`src/rtl/stopwatch_pkg.sv`:
```
// Shared definitions for the stopwatch timekeeping block and the VGA renderer.
// - FSM state encodings
// - BCD digit width, digit limits and digit positions inside disp_bcd
//   (digit i occupies disp_bcd[4*i +: 4]; digit 0 is ms_o, digit 8 is hr_t)
package stopwatch_pkg;

  localparam int BCD_W       = 4;
  localparam int NUM_DIGITS  = 9;
  // Digits below the hour pair run as a plain carry cascade.
  localparam int NUM_CASCADE = 7;

  localparam logic [BCD_W-1:0] DIG_MAX_10 = 4'd9;
  localparam logic [BCD_W-1:0] DIG_MAX_6  = 4'd5;

  localparam int DIG_MS_O  = 0;
  localparam int DIG_MS_T  = 1;
  localparam int DIG_MS_H  = 2;
  localparam int DIG_SEC_O = 3;
  localparam int DIG_SEC_T = 4;
  localparam int DIG_MIN_O = 5;
  localparam int DIG_MIN_T = 6;
  localparam int DIG_HR_O  = 7;
  localparam int DIG_HR_T  = 8;

  typedef logic [NUM_DIGITS-1:0][BCD_W-1:0] bcd_time_t;

  typedef logic [1:0] sw_state_t;
  localparam sw_state_t ST_IDLE  = 2'd0;
  localparam sw_state_t ST_RUN   = 2'd1;
  localparam sw_state_t ST_LAP   = 2'd2;
  localparam sw_state_t ST_PAUSE = 2'd3;

endpackage

```
`src/rtl/bcd_digit_cnt.sv`:
```
// One BCD digit of the time cascade.
// Ports: CLK, RST_BTN (async active-low), clr (sync zero, wins over inc),
//        inc (advance by one), q (digit value), carry (inc while q == MAX).
module bcd_digit_cnt
  import stopwatch_pkg::*;
#(
  parameter logic [BCD_W-1:0] MAX = DIG_MAX_10
) (
  input  logic             CLK,
  input  logic             RST_BTN,
  input  logic             clr,
  input  logic             inc,
  output logic [BCD_W-1:0] q,
  output logic             carry
);

  logic             at_max;
  logic [BCD_W-1:0] q_nxt;

  assign at_max = (q == MAX);
  assign carry  = inc & at_max;

  always_comb begin
    q_nxt = q;
    if (clr)      q_nxt = '0;
    else if (inc) q_nxt = at_max ? '0 : q + 1'b1;
  end

  always_ff @(posedge CLK or negedge RST_BTN) begin
    if (!RST_BTN) q <= '0;
    else          q <= q_nxt;
  end

endmodule

```
`src/rtl/stopwatch_ctrl.sv`:
```
// Stopwatch timekeeping controller.
// Inputs : CLK, RST_BTN (async active-low), start_stop / lap / clear
//          (single-cycle debounced pulses).
// Outputs: disp_bcd (9 BCD digits, hr_t in MSBs; lap snapshot while in LAP),
//          running (RUN or LAP), lap_active (LAP), ms_tick (count advanced),
//          rollover (count wrapped to zero, coincident with ms_tick).
module stopwatch_ctrl
  import stopwatch_pkg::*;
#(
  parameter int TICK_DIV = 100000,
  parameter int HOUR_MAX = 23
) (
  input  logic        CLK,
  input  logic        RST_BTN,
  input  logic        start_stop,
  input  logic        lap,
  input  logic        clear,
  output logic [35:0] disp_bcd,
  output logic        running,
  output logic        lap_active,
  output logic        ms_tick,
  output logic        rollover
);

  localparam int               PW       = $clog2(TICK_DIV);
  localparam logic [PW-1:0]    PRE_LAST = PW'(TICK_DIV - 1);
  localparam logic [BCD_W-1:0] HR_MAX_T = BCD_W'(HOUR_MAX / 10);
  localparam logic [BCD_W-1:0] HR_MAX_O = BCD_W'(HOUR_MAX % 10);

  sw_state_t state, state_nxt;
  logic      zero_cnt, snap_ld, counting, tick;
  logic [PW-1:0] presc, presc_nxt;

  logic [NUM_CASCADE-1:0][BCD_W-1:0] dig_q;
  logic [NUM_CASCADE:0]              dig_inc;
  logic [BCD_W-1:0] hr_t, hr_o, hr_t_nxt, hr_o_nxt;
  logic             hr_inc, hr_at_max, wrap;
  bcd_time_t        live, snap;

  // Event priority clear > start_stop > lap, evaluated only among the
  // events that mean something in the current state.
  always_comb begin
    state_nxt = state;
    zero_cnt  = 1'b0;
    snap_ld   = 1'b0;
    case (state)
      ST_IDLE: if (start_stop) state_nxt = ST_RUN;
      ST_RUN, ST_LAP: begin
        if (start_stop) state_nxt = ST_PAUSE;
        else if (lap) begin
          state_nxt = ST_LAP;
          snap_ld   = 1'b1;
        end
      end
      ST_PAUSE: begin
        if (clear) begin
          state_nxt = ST_IDLE;
          zero_cnt  = 1'b1;
        end else if (start_stop) state_nxt = ST_RUN;
      end
      default: state_nxt = ST_IDLE;
    endcase
  end

  // Tick is judged on the current state, so a RUN->PAUSE edge that lands on
  // a tick still applies that increment. PAUSE holds the sub-ms fraction.
  assign counting = (state == ST_RUN) || (state == ST_LAP);
  assign tick     = counting && (presc == PRE_LAST);

  always_comb begin
    presc_nxt = presc;
    if (state == ST_IDLE || zero_cnt) presc_nxt = '0;
    else if (counting)                presc_nxt = tick ? '0 : presc + 1'b1;
  end

  assign dig_inc[0] = tick;

  for (genvar i = 0; i < NUM_CASCADE; i++) begin : g_dig
    localparam logic [BCD_W-1:0] LIM =
      (i == DIG_SEC_T || i == DIG_MIN_T) ? DIG_MAX_6 : DIG_MAX_10;
    bcd_digit_cnt #(.MAX(LIM)) u_dig (
      .CLK    (CLK),
      .RST_BTN(RST_BTN),
      .clr    (zero_cnt),
      .inc    (dig_inc[i]),
      .q      (dig_q[i]),
      .carry  (dig_inc[i+1])
    );
  end

  // Hours wrap on the two-digit value, not per digit (23 -> 00).
  assign hr_inc    = dig_inc[NUM_CASCADE];
  assign hr_at_max = (hr_t == HR_MAX_T) && (hr_o == HR_MAX_O);
  assign wrap      = hr_inc && hr_at_max;

  always_comb begin
    hr_t_nxt = hr_t;
    hr_o_nxt = hr_o;
    if (zero_cnt) begin
      hr_t_nxt = '0;
      hr_o_nxt = '0;
    end else if (hr_inc) begin
      if (hr_at_max) begin
        hr_t_nxt = '0;
        hr_o_nxt = '0;
      end else if (hr_o == DIG_MAX_10) begin
        hr_o_nxt = '0;
        hr_t_nxt = hr_t + 1'b1;
      end else begin
        hr_o_nxt = hr_o + 1'b1;
      end
    end
  end

  always_comb begin
    live = '0;
    for (int i = 0; i < NUM_CASCADE; i++) live[i] = dig_q[i];
    live[DIG_HR_O] = hr_o;
    live[DIG_HR_T] = hr_t;
  end

  always_ff @(posedge CLK or negedge RST_BTN) begin
    if (!RST_BTN) begin
      state    <= ST_IDLE;
      presc    <= '0;
      hr_t     <= '0;
      hr_o     <= '0;
      snap     <= '0;
      ms_tick  <= 1'b0;
      rollover <= 1'b0;
    end else begin
      state    <= state_nxt;
      presc    <= presc_nxt;
      hr_t     <= hr_t_nxt;
      hr_o     <= hr_o_nxt;
      if (snap_ld) snap <= live;
      ms_tick  <= tick;
      rollover <= wrap;
    end
  end

  // Selected purely from registers: no path from the pulse inputs.
  assign disp_bcd   = (state == ST_LAP) ? snap : live;
  assign running    = counting;
  assign lap_active = (state == ST_LAP);

endmodule

```
`config.mk`:
```
export PLATFORM = asap7
export DESIGN_NAME = stopwatch_ctrl
export DESIGN_NICKNAME = d
export VERILOG_FILES = /design/src/rtl/stopwatch_pkg.sv /design/src/rtl/bcd_digit_cnt.sv /design/src/rtl/stopwatch_ctrl.sv
export SDC_FILE = /design/constraint.sdc
export NUM_CORES = 1
export LEC_CHECK = 0
export BUFFER_PORTS_ARGS = -buffer_cell BUFx2_ASAP7_75t_R
export CELL_PAD_IN_SITES_DETAIL_PLACEMENT = 1
export CELL_PAD_IN_SITES_GLOBAL_PLACEMENT = 2
export CORE_MARGIN = 1
export CORE_UTILIZATION = 41
export CORNER = BC
export DETAILED_ROUTE_END_ITERATION = 6
export PLACE_DENSITY_LB_ADDON = 0.2
export SLEW_MARGIN = 5
export SYNTH_ARGS = -nofsm -noshare
export SYNTH_HDL_FRONTEND = slang
export SYNTH_SLANG_ARGS = --single-unit
```
`constraint.sdc`:
```
# times in ps, capacitances in fF
create_clock -name CLK -period 260 [get_ports CLK]
set_input_delay 52 -clock CLK [delete_from_list [all_inputs] [get_ports CLK]]
set_output_delay 52 -clock CLK [all_outputs]
set_load 0.5 [all_outputs]
```
=== Word-level counts from Yosys, hierarchy flattened ===
Cells that the tools add are included.

* $add $sub $neg: 10
* Equal/unequal tests: 15
* Multiplexer cells: 43
* Bitwise gates (word level): 7
* Reductions and logical operators: 18

{| class="wikitable"
|+ Operators by type and width
! cell !! number
|-
| $mux 4 || 29
|-
| $mux 17 || 3
|-
| $add 4x1->4 const B || 9
|-
| $mux 36 || 1
|-
| $eq 4x4->1 const B || 6
|-
| $reduce_bool 2->1 || 9
|-
| $add 17x1->17 const B || 1
|-
| $eq 17x17->1 const B || 1
|-
| $eq 4x2->1 const B || 2
|-
| $eq 4x3->1 const B || 2
|-
| $mux 2 || 4
|-
| $and 1x1->1 || 7
|-
| $pmux 2 s3 || 1
|-
| $mux 1 || 5
|-
| $eq 2x2->1 const B || 2
|-
| $logic_and 1x1->1 || 3
|-
| $ne 3x3->1 const B || 1
|-
| $reduce_bool 3->1 || 1
|-
| $eq 2x1->1 const B || 1
|-
| $logic_not 2->1 || 1
|-
| $logic_or 1x1->1 || 2
|-
| $reduce_and 2->1 || 1
|-
| $reduce_or 2->1 || 1
|}

* Bits in registers: 93
* Input bits: 5
* Word-level logic and storage cells: 115

=== Longest topological paths before layout ===
Gate-level depths: netlist of the first run.

* Depth after elaboration: 12
* Mapped depth: 8
* Depth with buffers taken out: 7

=== Modules after synthesis ===
Synthesis of the first run repeated with hierarchy kept, for this count alone.

* Cell total of the unflattened synthesis: 553
* Area, all modules: 78.047 µm²

{| class="wikitable"
|+ By module, submodules not included
! module !! times used !! cells an instance !! area each (µm²) !! sequential area each (µm²)
|-
| stopwatch_ctrl || 1 || 361 || 52.415 || 24.640
|-
| bcd_digit_cnt at g_dig[0].u_dig ... || 5 || 28 || 3.703 || 1.516
|-
| bcd_digit_cnt at g_dig[4].u_dig ... || 2 || 26 || 3.558 || 1.516
|}

=== Worst setup path after synthesis of the first run ===
Ideal clock, no wire load.

* Kind: flip-flop to flip-flop
* From: register presc[1]
* To: register presc[16]
* Arrival: 231.3 ps
* Required time: 245.4 ps
* Path slack: 14.1 ps
* Stages on the path, launching flop included: 7
* Buffers on the path: 0
* Period minus slack after synthesis: 245.9 ps
* Cells stage by stage: DFFASRHQNx1 > OR5x2 > OR4x2 > OR3x2 > OR5x1 > XNOR2x1 > AND2x4

* Cells in the longest elaborated chain, start to end: 5
* Elaborated cells on any way between the ends: 6
* Classes of those cells: 1 x add/sub; 1 x eq/ne; 3 x mux; 1 x reduce/logical

{| class="wikitable"
|+ RTL lines
! item !! line !! source
|-
| from (decl) || stopwatch_ctrl.sv:32 || <nowiki>logic [PW-1:0] presc, presc_nxt;</nowiki>
|-
| from (signal assigned) || stopwatch_ctrl.sv:133 || <nowiki>presc <= presc_nxt;</nowiki>
|-
| parallel branches: the longest is 2 deep, another holds $add 17x1->17 || - ||
|-
| $mux 17 * (2 in series) || stopwatch_ctrl.sv:73 || <nowiki>else if (counting) presc_nxt = tick ? '0 : presc + 1'b1;</nowiki>
|-
| $mux 17 * || stopwatch_ctrl.sv:72 || <nowiki>if (state == ST_IDLE || zero_cnt) presc_nxt = '0;</nowiki>
|}

Every way passes the cells marked *. The select of a mux whose other input is x is not followed.
A chain may end at the register's enable or synchronous reset.

=== Worst setup path after layout of the first run ===
* From: register state[0]
* To: output disp_bcd[35]

* Cells in the longest elaborated chain, start to end: 2

{| class="wikitable"
|+ RTL lines
! item !! line !! source
|-
| from (decl) || stopwatch_ctrl.sv:30 || <nowiki>sw_state_t state, state_nxt;</nowiki>
|-
| from (signal assigned) || stopwatch_ctrl.sv:132 || <nowiki>state <= state_nxt;</nowiki>
|-
| $eq 2x2->1 || stopwatch_ctrl.sv:143 || <nowiki>assign disp_bcd = (state == ST_LAP) ? snap : live;</nowiki>
|-
| $mux 36 || stopwatch_ctrl.sv:143 ||
|-
| to (decl) || stopwatch_ctrl.sv:18 || <nowiki>output logic [35:0] disp_bcd,</nowiki>
|}

Every way passes these cells.

==> results.cfg, run 1 <==
[drt]
vias = 5858
drc = 0
wl_per_cell_um = 2.10
drt_iter0_markers = 122
routed_wl_um = 1770
postRouteAntennaNets = 0
drt_pass1_iterations = 3
viasPerCell = 6.96

[worst_setup_path]
r2r_cells = 6
r2r_start = presc[3]$_DFFE_PN0P_
rr_endpoint = presc[16]$_DFFE_PN0P_
rrSetupSlack_ps = 9
required_ps = 208
cp.arrival_ps = 204
cp-start-kind = register
worstPathMaxFanout = 12
crit_start = state[0]$_DFFE_PN0P_
crit_path_end_kind = primary output
critPathCapture = disp_bcd[35]
critical_path_class = reg2out

[power]
seqPwrFrac_pct = 34.6
p_sw_w = 0.000756
intPower_w = 0.00131
p_comb_share_pct = 48.6
peakVddDrop_v = 0.00409
p_leak_nw = 50.6
power_density_nw_per_um2 = 21800
netSwitchingFraction_pct = 36.6
power_frac_clock_pct = 16.8

[cts]
ctsRootBufferMaster = BUFx4
cts_made_buffers = 9
htree_num_levels = 3
clkSinkCount = 93
insertion_delay_ps = 50
tritoncts = built
ctsLongestPathBuffers = 2
clkTransAtPathRegs_ps = 22

[yosys]
ys.flop_type = DFFASRHQNx1
syn_area_per_cell_sq_um = 0.140
synth_async_sr_flop_share_pct = 100
syn_inst = 565
yosysSeqAreaShare_pct = 44.7
yosysWarnings = 1
ys_ff_latch = 93
synth.distinct_cells = 38
syn_area_sq_um = 78.8

[die]
dieHeight_um = 15.9
pin_count = 45
initial_core_util_pct = 41.4
die-area_sq_um = 252
dieWidth_um = 15.9
num_rows = 51
core-area_sq_um = 190

[global_route]
grt_usage_pct = 8.69
grt_pass1_vias = 5617
grt_pass1_wl_um = 2800
gr-total-overflow = 0
grt_start_max_net_pins = 41

[worst_hold_path]
hold_class = in2async

[sta]
skew_ps = 3.58
period_needed_ps = 256
rsz0062_at_grt = true
maxSlewViolCount = 0
post-route-period-util_pct = 98.5
hold_viol_final = 0
max_slew.worst_pin.slew_ps = 110
setup_violations = 0
fmax_mhz = 3900
maxSlewHeadroom_pct = 65.6

[placement]
io_buffer_count = 44
place_area_sq_um = 91.0
dp_hpwl_um = 1290
place_congestion = 0.532
dp.cells = 819

[final_layout]
fin_cells = 842
stdcell_area_sq_um = 94.6
drive_gt1_share_pct = 35.1
syn2layout_area_growth_pct = 20.0
fin_nets = 741
antennaDiodeCount = 0
fillers = 1297

[run]
max_cap_violations = 0

[outcome]
status = finished, final reports clean
[timing repair]
| item | in CTS | in global routing |
|---|---|---|
| pin swaps | 7 | 7 |
| setup endpoints to repair | 36 | 37 |
| resized for setup | 27 | 2 |
| hold buffers | 0 | 0 |
| hold endpoints to repair | 0 | 0 |
| setup buffers | 3 | 4 |
| cloned | 2 | 0 |
[cell usage after synthesis (8+ instances only)]
library cell / n / area [sq um]
NOR2x1: 8 / 0.700
BUFx2: 23 / 1.68
OA21x2: 84 / 8.57
AND5x1: 9 / 1.05
XNOR2x2: 9 / 1.44
AO21x1: 25 / 2.19
NAND2x1: 84 / 7.35
AND4x1: 22 / 2.25
AOI21x1: 8 / 0.933
OR3x1: 19 / 1.66
INVx1: 59 / 2.58
AND3x1: 23 / 2.01
DFFASRHQNx1: 93 / 35.3
OR4x1: 21 / 2.14
AND2x2: 21 / 1.84
[through the flow]
step / setup TNS [ps] / hold slack [ps] / setup slack [ps] / util [%] / power, W
6_report: 0 / 10.7 / 3.90 / 49.7 / 0.00207
5_1_grt: -81.7 / 11.8 / -5.19 / 49.7 / 0.00214
4_1_cts: -24.3 / 13.2 / -2.17 / 49.4 / 0.00207
3_5_place_dp: 0 / 40.8 / 9.41 / 47.8 / 0.00166
3_3_place_gp: 0 / 39.4 / 12.1 / 47.8 / 0.00164
2_1_floorplan: 0 / 35.1 / 14.1 / - / 0.00142
[sequential cells by signal, indices dropped and copies added (netlist names)]
signal         cells
g_dig.u_dig.q     28
hr_o               4
hr_t               4
ms_tick            1
presc             17
rollover           1
snap              36
state              2
[worst max-delay path, cell delays in order (launching register included)]
cell	delay, ps
DFFASRHQNx1	49
BUFx3	19
AND2x4	20
BUFx6f	20
NAND2x1	10
OA21x2	17
BUFx2	12
[cells by family after synthesis]
logic type             count (synthesis)  share of synthesized area (%)
AND/OR/NAND/NOR                      227                           26.9
AO/OA/AOI/OAI                        146                           19.9
flip-flops                            93                           44.7
buffers and inverters                 86                           5.88
XOR/XNOR                              12                           2.48
other                                  1                         0.0555
[power groups by stage]
| stage | Sequential (W) | Clock, W | Combinational, W |
|---|---|---|---|
| 3_3_place_gp | 0.000718 | 0 | 0.000921 |
| 5_1_grt | 0.000724 | 0.000367 | 0.00105 |
| 3_5_place_dp | 0.000722 | 0 | 0.000935 |
| 6_report | 0.000715 | 0.000348 | 0.00100 |
| 2_1_floorplan | 0.000724 | 0 | 0.000692 |
| 4_1_cts | 0.000719 | 0.000352 | 0.000994 |
[final cells by class]
type	count	area [sq um]	area share [%]
clock buffer	13	1.63	1.73
clock inverter	2	0.175	0.185
inverter	60	2.67	2.82
multi-input combinational	385	39.6	41.8
sequential	93	35.3	37.3
tap	102	2.97	3.14
tie	93	4.07	4.30
timing repair buffer	94	8.28	8.75
[cell usage in the layout, fill, tap and decap left out, drive strengths merged, types with 9 or more instances in the layout]
cell type | synthesis | layout
DFFASRHQN | 93 | 93
AO21 | 25 | 25
BUF | 26 | 107
OR3 | 20 | 20
TIEHI | 1 | 93
AND4 | 23 | 23
AND2 | 23 | 23
AND3 | 23 | 23
XNOR2 | 11 | 11
AND5 | 9 | 9
OR4 | 22 | 22
OA21 | 84 | 84
INV | 60 | 62
NAND2 | 84 | 84
[per-layer routing]
layer  GRT usage, %  vias to the layer above  wire, um
M1                -                     2215         -
M2             19.7                     3367       688
M3             18.7                      237       933
M4             1.98                       39       114
M5             1.78                        0        32
M6                0                        0         0
M7                0                        -         0
[worst min path at each step]
stage                               startpoint                               to
2_1_floorplan                          RST_BTN  g_dig[0].u_dig.q[0]$_DFFE_PN0P_
3_3_place_gp   g_dig[4].u_dig.q[1]$_DFFE_PN0P_  g_dig[4].u_dig.q[1]$_DFFE_PN0P_
3_5_place_dp   g_dig[4].u_dig.q[1]$_DFFE_PN0P_  g_dig[4].u_dig.q[1]$_DFFE_PN0P_
4_1_cts                                RST_BTN             snap[35]$_DFFE_PN0P_
5_1_grt                                RST_BTN             snap[35]$_DFFE_PN0P_
6_report                               RST_BTN             snap[32]$_DFFE_PN0P_
No activity file was read; power rests on OpenSTA's default activity.
==> run 2: changes to the inputs <==
--- a/config.mk
+++ b/config.mk
@@ -8,6 +8,7 @@
 export BUFFER_PORTS_ARGS = -buffer_cell BUFx2_ASAP7_75t_R
 export CELL_PAD_IN_SITES_DETAIL_PLACEMENT = 1
 export CELL_PAD_IN_SITES_GLOBAL_PLACEMENT = 2
+export CORE_ASPECT_RATIO = 1.2
 export CORE_MARGIN = 1
 export CORE_UTILIZATION = 41
 export CORNER = BC
==> run 2 against run 1 <==
  * The run now ends with setup timing unresolved
  * Via count up 1.8%
  * Setup slack got worse by 5.7 ps
  * First-iteration DRC count increased by 36%
  * Critical path type unchanged
  * Sequential cell count did not move
  * Largest power group unchanged
  * Worst hold slack barely moved
  * Non-clock buffer count rose by 3
  * Sequential power increased by 2%
  * Global-route usage barely moved
==> results.cfg, run 2 (same netlist as run 1, synthesis figures left out) <==
[global_route]
grt_usage_pct = 8.69
grt_pass1_vias = 5749
grt_start_max_net_pins = 42
grt_pass1_wl_um = 2850
gr-total-overflow = 0

[drt]
viasPerCell = 7.01
drt_iter0_markers = 166
drt_pass1_iterations = 3
routed_wl_um = 1840
drc = 0
wl_per_cell_um = 2.16
postRouteAntennaNets = 0
dr_wl_m4_um = 96
vias = 5964
wl_m3_um = 1020
m2_length_um = 700

[worst_setup_path]
crit_path_end_kind = primary output
critPathMaxStageDelay_ps = 45
path_depth = 7
cp_slowest_cell = DFFASRHQNx1
cpLargestDelayFamily = buffers and inverters
critPathCapture = disp_bcd[19]
critical_path_class = reg2out
worstPathMaxFanout = 16
required_ps = 208
rr_endpoint = g_dig[6].u_dig.q[2]$_DFFE_PN0P_
rrSetupSlack_ps = 5
cp-start-kind = register
r2r_cells = 9
cp.buffers_inverters = 4
cp.arrival_ps = 210
r2r_start = state[0]$_DFFE_PN0P_
path_cells = BUFx3, INVx3, AND2x4, BUFx12f, NAND2x1, OA21x2, BUFx2
crit_start = state[1]$_DFFE_PN0P_

[final_layout]
fin_cells = 851
syn2layout_area_growth_pct = 21.2
layout_common_cells = 93 x DFFASRHQNx1, 93 x TIEHIx1, 84 x OA21x2
drive_gt1_share_pct = 36.6
post-route-util_pct = 51.1
largestRegisters = snap: 36 flops, g_dig.u_dig.q: 28 flops, presc: 17 flops
stdcell_area_sq_um = 95.5
largest_register_ffs = 36
fillers = 1275
antennaDiodeCount = 0
largest-register = snap
fin_nets = 744

[placement]
io_buffer_count = 44
dp.cells = 825
place_area_sq_um = 91.2
dp_hpwl_um = 1310
place_congestion = 0.549
dp_slack_ps = 7.81

[die]
dieWidth_um = 14.7
dieHeight_um = 17.2
num_rows = 55
pin_count = 45
core-area_sq_um = 187
die-area_sq_um = 252
initial_core_util_pct = 42.2

[worst_hold_path]
hold_class = in2async

[power]
peakVddDrop_v = 0.00362
power_density_nw_per_um2 = 21500
finalPower_w = 0.00206
p_leak_nw = 51.7

[sta]
rsz0062_at_grt = true
period_needed_ps = 262
setup_violations = 4
fmax_mhz = 3820
post-route-period-util_pct = 101
max_slew.worst_pin.slew_ps = 90.4
skew_ps = 3.08
setup_slack_ps = -1.79
maxSlewViolCount = 0
maxSlewHeadroom_pct = 71.7
hold_viol_final = 0

[cts]
ctsRootBufferMaster = BUFx4
htree_num_levels = 3
insertion_delay_ps = 49
cts_made_buffers = 9
clkTransAtPathRegs_ps = 21
tritoncts = built
ctsLongestPathBuffers = 2
clkSinkCount = 93

[run]
max_cap_violations = 0

[outcome]
failed_checks = setup timing
status = finished, violations left
[run 2: cell count changes in the layout (fill, tap and decap cells not counted)]
cell	change
OR3x1	-1
NAND2x1	-9
INVx3	+1
NAND2x2	+9
INVx5	-1
BUFx12	-2
BUFx8	+3
BUFx16f	+1
OR3x2	+1
BUFx3	+2
BUFx6f	-2
BUFx2	-1
[run 2: worst register-to-register path, delay by kind of cell (launching register included)]
family	cells	stage delay, ps
and+or+nand+nor	5	151
DFF	1	45
buffers and inverters	3	39
xor gates and xnor gates	1	17
[run 2: worst min path at each step]
stage	start	end	slack, ps	depth (start not counted)
finish	RST_BTN	snap[30]$_DFFE_PN0P_	11	1
global route	RST_BTN	snap[30]$_DFFE_PN0P_	10	1
CTS	RST_BTN	snap[30]$_DFFE_PN0P_	11	1
detailed placement	g_dig[4].u_dig.q[1]$_DFFE_PN0P_	g_dig[4].u_dig.q[1]$_DFFE_PN0P_	41	1
global placement	g_dig[4].u_dig.q[1]$_DFFE_PN0P_	g_dig[4].u_dig.q[1]$_DFFE_PN0P_	39	1
floorplan	RST_BTN	g_dig[0].u_dig.q[0]$_DFFE_PN0P_	35	0
[run 2: layout make-up]
cell class	instances	area (sq um)	share of cell area [%]
multi-input cells	385	40.1	42.0
clock buffers	11	1.17	1.22
inverters	60	2.67	2.79
clock inverters	2	0.146	0.153
tie cells	93	4.07	4.26
well taps	110	3.21	3.36
repair buffers	97	8.94	9.35
flip-flops and latches	93	35.3	36.9
[run 2: layer usage]
metal / vias up / part of all wire [%] / track usage [%]
M7: - / 0 / 0
M3: 251 / 55 / 19.7
M6: 0 / 0 / 0
M2: 3459 / 38 / 18.8
M5: 0 / 1.5 / 2.07
M1: 2217 / - / -
M4: 37 / 5.2 / 1.34
[run 2: repair_timing]
| item | 4_1_cts | 5_1_grt |
|---|---|---|
| hold buffers | 0 | 0 |
| gates cloned | 0 | 4 |
| setup endpoints to repair | 37 | 40 |
| pin swaps | 3 | 6 |
| setup buffers | 3 | 6 |
| gates resized for setup | 23 | 12 |
| hold endpoints to repair | 0 | 0 |
[run 2: per-stage QoR]
step                      TNS (ps)  hold slack, ps
after global routing          -142            10.2
after CTS                    -20.8            11.0
after global placement           0            39.4
final                        -4.18            10.7
after detailed placement         0            40.7
after floorplan                  0            35.1
[run 2: where the power goes]
group          total (W)  switching [W]  internal, W
combinational    0.00104       0.000468     0.000576
sequential      0.000726       0.000129     0.000597
clock           0.000287       0.000177     0.000109
total            0.00206       0.000774      0.00128
==> run 3: changes to the inputs <==
--- a/config.mk
+++ b/config.mk
@@ -5,16 +5,20 @@
 export SDC_FILE = /design/constraint.sdc
 export NUM_CORES = 1
 export LEC_CHECK = 0
+export ABC_AREA = 1
 export BUFFER_PORTS_ARGS = -buffer_cell BUFx2_ASAP7_75t_R
 export CELL_PAD_IN_SITES_DETAIL_PLACEMENT = 1
 export CELL_PAD_IN_SITES_GLOBAL_PLACEMENT = 2
 export CORE_ASPECT_RATIO = 1.2
 export CORE_MARGIN = 1
-export CORE_UTILIZATION = 41
+export CORE_UTILIZATION = 42
 export CORNER = BC
 export DETAILED_ROUTE_END_ITERATION = 6
 export PLACE_DENSITY_LB_ADDON = 0.2
+export RECOVER_POWER = 25
 export SLEW_MARGIN = 5
 export SYNTH_ARGS = -nofsm -noshare
 export SYNTH_HDL_FRONTEND = slang
+export SYNTH_HIERARCHICAL = 1
+export SYNTH_MINIMUM_KEEP_SIZE = 0
 export SYNTH_SLANG_ARGS = --single-unit
==> run 3 against run 2 <==
  * Cell area increased by 17%
  * Global-route usage decreased by 0.18 points
  * Clock-buffer cell count unchanged
  * The flow still finishes with violations (setup timing)
  * Setup slack got worse by 160 ps
  * First-iteration DRC count decreased by 48%
  * Critical path depth increased by 19
  * Cell count increased by 18%
  * Non-clock buffer count increased by 67
==> results.cfg, run 3 <==
[outcome]
status = finished, violations left
failed_checks = setup timing

[yosys]
synth.distinct_cells = 32
synth_fa_ha_area_share_pct = 0
syn_inst = 651
synth_async_sr_flop_share_pct = 100
yosysWarnings = 39
synth_comb_area_leader = simple AND/OR/NAND/NOR gates
synth_compound_area_share_pct = 15.7
syn_area_sq_um = 88.8
ys.flop_type = DFFASRHQNx1
yosysSeqAreaShare_pct = 39.7
netlist_top_cells_area = DFFASRHQNx1 40%, NOR2x1 13%, AO21x1 5.5%
ys_ff_latch = 93
synth.largest_area_cell = DFFASRHQNx1
synthXorXnorAreaFrac_pct = 1.62
syn_area_per_cell_sq_um = 0.136
netlist.area_leader.share_pct = 39.7
synthSimpleGateAreaFrac_pct = 33.9
synth_common_cells = 133 x NOR2x1, 93 x DFFASRHQNx1, 56 x AO21x1, 55 x INVx1, 49 x NAND2x1
synth.most_common_cell = NOR2x1

[worst_setup_path]
cp.arrival_ps = 457
crit_start = presc[12]$_DFFE_PN0P_
crit_path_end_kind = register
required_ps = 295
rrSetupSlack_ps = -162
r2r_start = presc[12]$_DFFE_PN0P_
worstPathMaxFanout = 5
critical_path_class = reg2reg
cp-start-kind = register

[drt]
dr_wl_m4_um = 80
postRouteAntennaNets = 0
viasPerCell = 6.08
vias = 6125
drc = 0
routed_wl_um = 1820
wl_m3_um = 1020
wl_per_cell_um = 1.81
m2_length_um = 689
drt_pass1_iterations = 4
drt_iter0_markers = 86

[cts]
tritoncts = built
hold_buffers = 0
clkSinkCount = 93
htree_num_levels = 3
ctsLongestPathBuffers = 2
clkTransAtPathRegs_ps = 22
cts_made_buffers = 9
ctsRootBufferMaster = BUFx4
insertion_delay_ps = 50

[placement]
dp_hpwl_um = 1340
io_buffer_count = 44
place_congestion = 0.540
place_area_sq_um = 105

[sta]
rsz0062_at_grt = true
post-route-period-util_pct = 162
period_needed_ps = 422
hold_viol_final = 0
setup_violations = 59
max_slew.worst_pin.slew_ps = 131
maxSlewHeadroom_pct = 59.1
setup-tns-final_ps = -2894
setup_slack_ps = -162
maxSlewViolCount = 0
skew_ps = 4.07
fmax_mhz = 2370

[die]
die-area_sq_um = 274
dieWidth_um = 15.3
initial_core_util_pct = 42.9
pin_count = 45
num_rows = 58
dieHeight_um = 17.9
core-area_sq_um = 207

[global_route]
grt_pass1_vias = 6379
grt_start_max_net_pins = 41
grt_pass1_wl_um = 3040
gr-total-overflow = 0
grt_usage_pct = 8.51

[final_layout]
largest-register = snap
stdcell_area_sq_um = 112
largest_register_ffs = 36
fin_nets = 892
syn2layout_area_growth_pct = 26.1
seqCellArea_sq_um = 35.3
multiInputGateArea_sq_um = 47.0
layout_common_cells = 128 x BUFx3, 112 x NOR2x1, 93 x DFFASRHQNx1, 93 x TIEHIx1, 56 x AO21x1
largestRegisters = snap: 36 flops, g_dig.u_dig/q: 28 flops, presc: 17 flops
antennaDiodeCount = 0
fillers = 1471
drive_gt1_share_pct = 38.0
final_common_cell = BUFx3

[power]
peakVddDrop_v = 0.00450
power_density_nw_per_um2 = 13600
p_leak_nw = 68.1

[run]
max_cap_violations = 0

[worst_hold_path]
hold_class = in2async
run 3: cell count changes after synthesis, sizes merged, moves of 8 or more:
| cell | change |
|---|---|
| NOR2 | +143 |
| OA21 | -81 |
| AO21 | +65 |
| INV | +26 |
| OAI21 | +23 |
| NAND2 | -22 |
| NAND3 | +21 |
| OR4 | -21 |
| AND4 | -19 |
| OR3 | -18 |
| NOR3 | +11 |
| XNOR2 | -10 |
| AND5 | -8 |
run 3: through the flow:
stage | std cells | utilization, % | total power [W] | hold slack, ps | setup WS (ps)
final | 1008 | 54.1 | 0.00152 | 15.0 | -162
after detailed placement | 960 | 50.5 | 0.000978 | 51.0 | -182
after global placement | 960 | 50.5 | 0.000969 | 50.0 | -176
after CTS | 1002 | 53.8 | 0.00154 | 15.7 | -170
after global routing | 1008 | 54.1 | 0.00158 | 14.7 | -178
after floorplan | 736 | - | 0.000880 | 35.1 | -229
run 3: kinds of logic after synthesis:
group / count (synthesis)
AND/OR/NAND/NOR: 292
AO/OA/AOI/OAI: 138
buffers and inverters: 111
flip-flops: 93
XOR/XNOR: 9
other: 8
run 3: metal layers:
layer | part of all wire [%] | vias to the layer above | GRT usage, %
M1 | - | 2427 | -
M2 | 38 | 3517 | 18.2
M3 | 56 | 146 | 19.5
M4 | 4.4 | 35 | 1.52
M5 | 1.8 | 0 | 1.94
M6 | 0 | 0 | 0
M7 | 0 | - | 0
run 3: repair_timing:
| item | in CTS | in global routing |
|---|---|---|
| gates resized for setup | 73 | 17 |
| pin swaps | 12 | 16 |
| endpoints found under the setup margin | 59 | 63 |
| gates cloned | 7 | 0 |
| hold endpoints to repair | 0 | 0 |
| setup buffers | 20 | 12 |
run 3: path summary, 6_finish.rpt:
| kind | endpoint | depth (start not counted) |
|---|---|---|
| setup / recovery | hr_o[1]$_DFFE_PN0P_ | 26 |
| hold / removal | snap[4]$_DFFE_PN0P_ | 1 |
| setup reg to reg | hr_o[1]$_DFFE_PN0P_ | 26 |
| hold reg to reg | g_dig[6].u_dig/q[3]$_DFFE_PN0P_ | 2 |
| max in group asynchronous | presc[15]$_DFFE_PN0P_ | 2 |
| min in group CLK | state[0]$_DFFE_PN0P_ | 2 |
run 3: layout make-up:
class / instances / area share [%]
Timing Repair Buffer: 164 / 14.1
Tie cell: 93 / 3.63
Tap cell: 116 / 3.02
Clock buffer: 11 / 1.24
Multi-Input combinational cell: 439 / 42.0
Timing Repair inverter: 1 / 0.0521
Sequential cell: 93 / 31.5
Clock inverter: 5 / 0.338
Inverter: 86 / 4.19
run 3: power by group:
part	leakage, nW	switching (W)	total (W)	internal, W
combinational	57.4	0.000493	0.000824	0.000331
clock	1.40	0.000196	0.000341	0.000145
sequential	9.30	0.0000191	0.000358	0.000339
total	68.1	0.000708	0.00152	0.000815
run 3: worst max-delay path: stages (launching register included):
cell and delay, ps:
DFFASRHQNx1 48, INVx2 10, NOR2x1 9, NAND2x1 12, NOR2x1 11, AND5x2 24, NAND3x1 13, NOR2x1 16
NAND3x1 15, NOR2x1 15, NAND3x1 15, NOR2x1 15, NAND3x1 19, NOR2x1 14, INVx1 7, OR3x1 15
NOR2x1 12, NAND3x1 15, NOR2x1 15, INVx1 8, OR3x1 16, NOR2x1 13, INVx2 9, NAND2x2 10
AND2x2 19, XOR2x2 19, NOR2x1 7
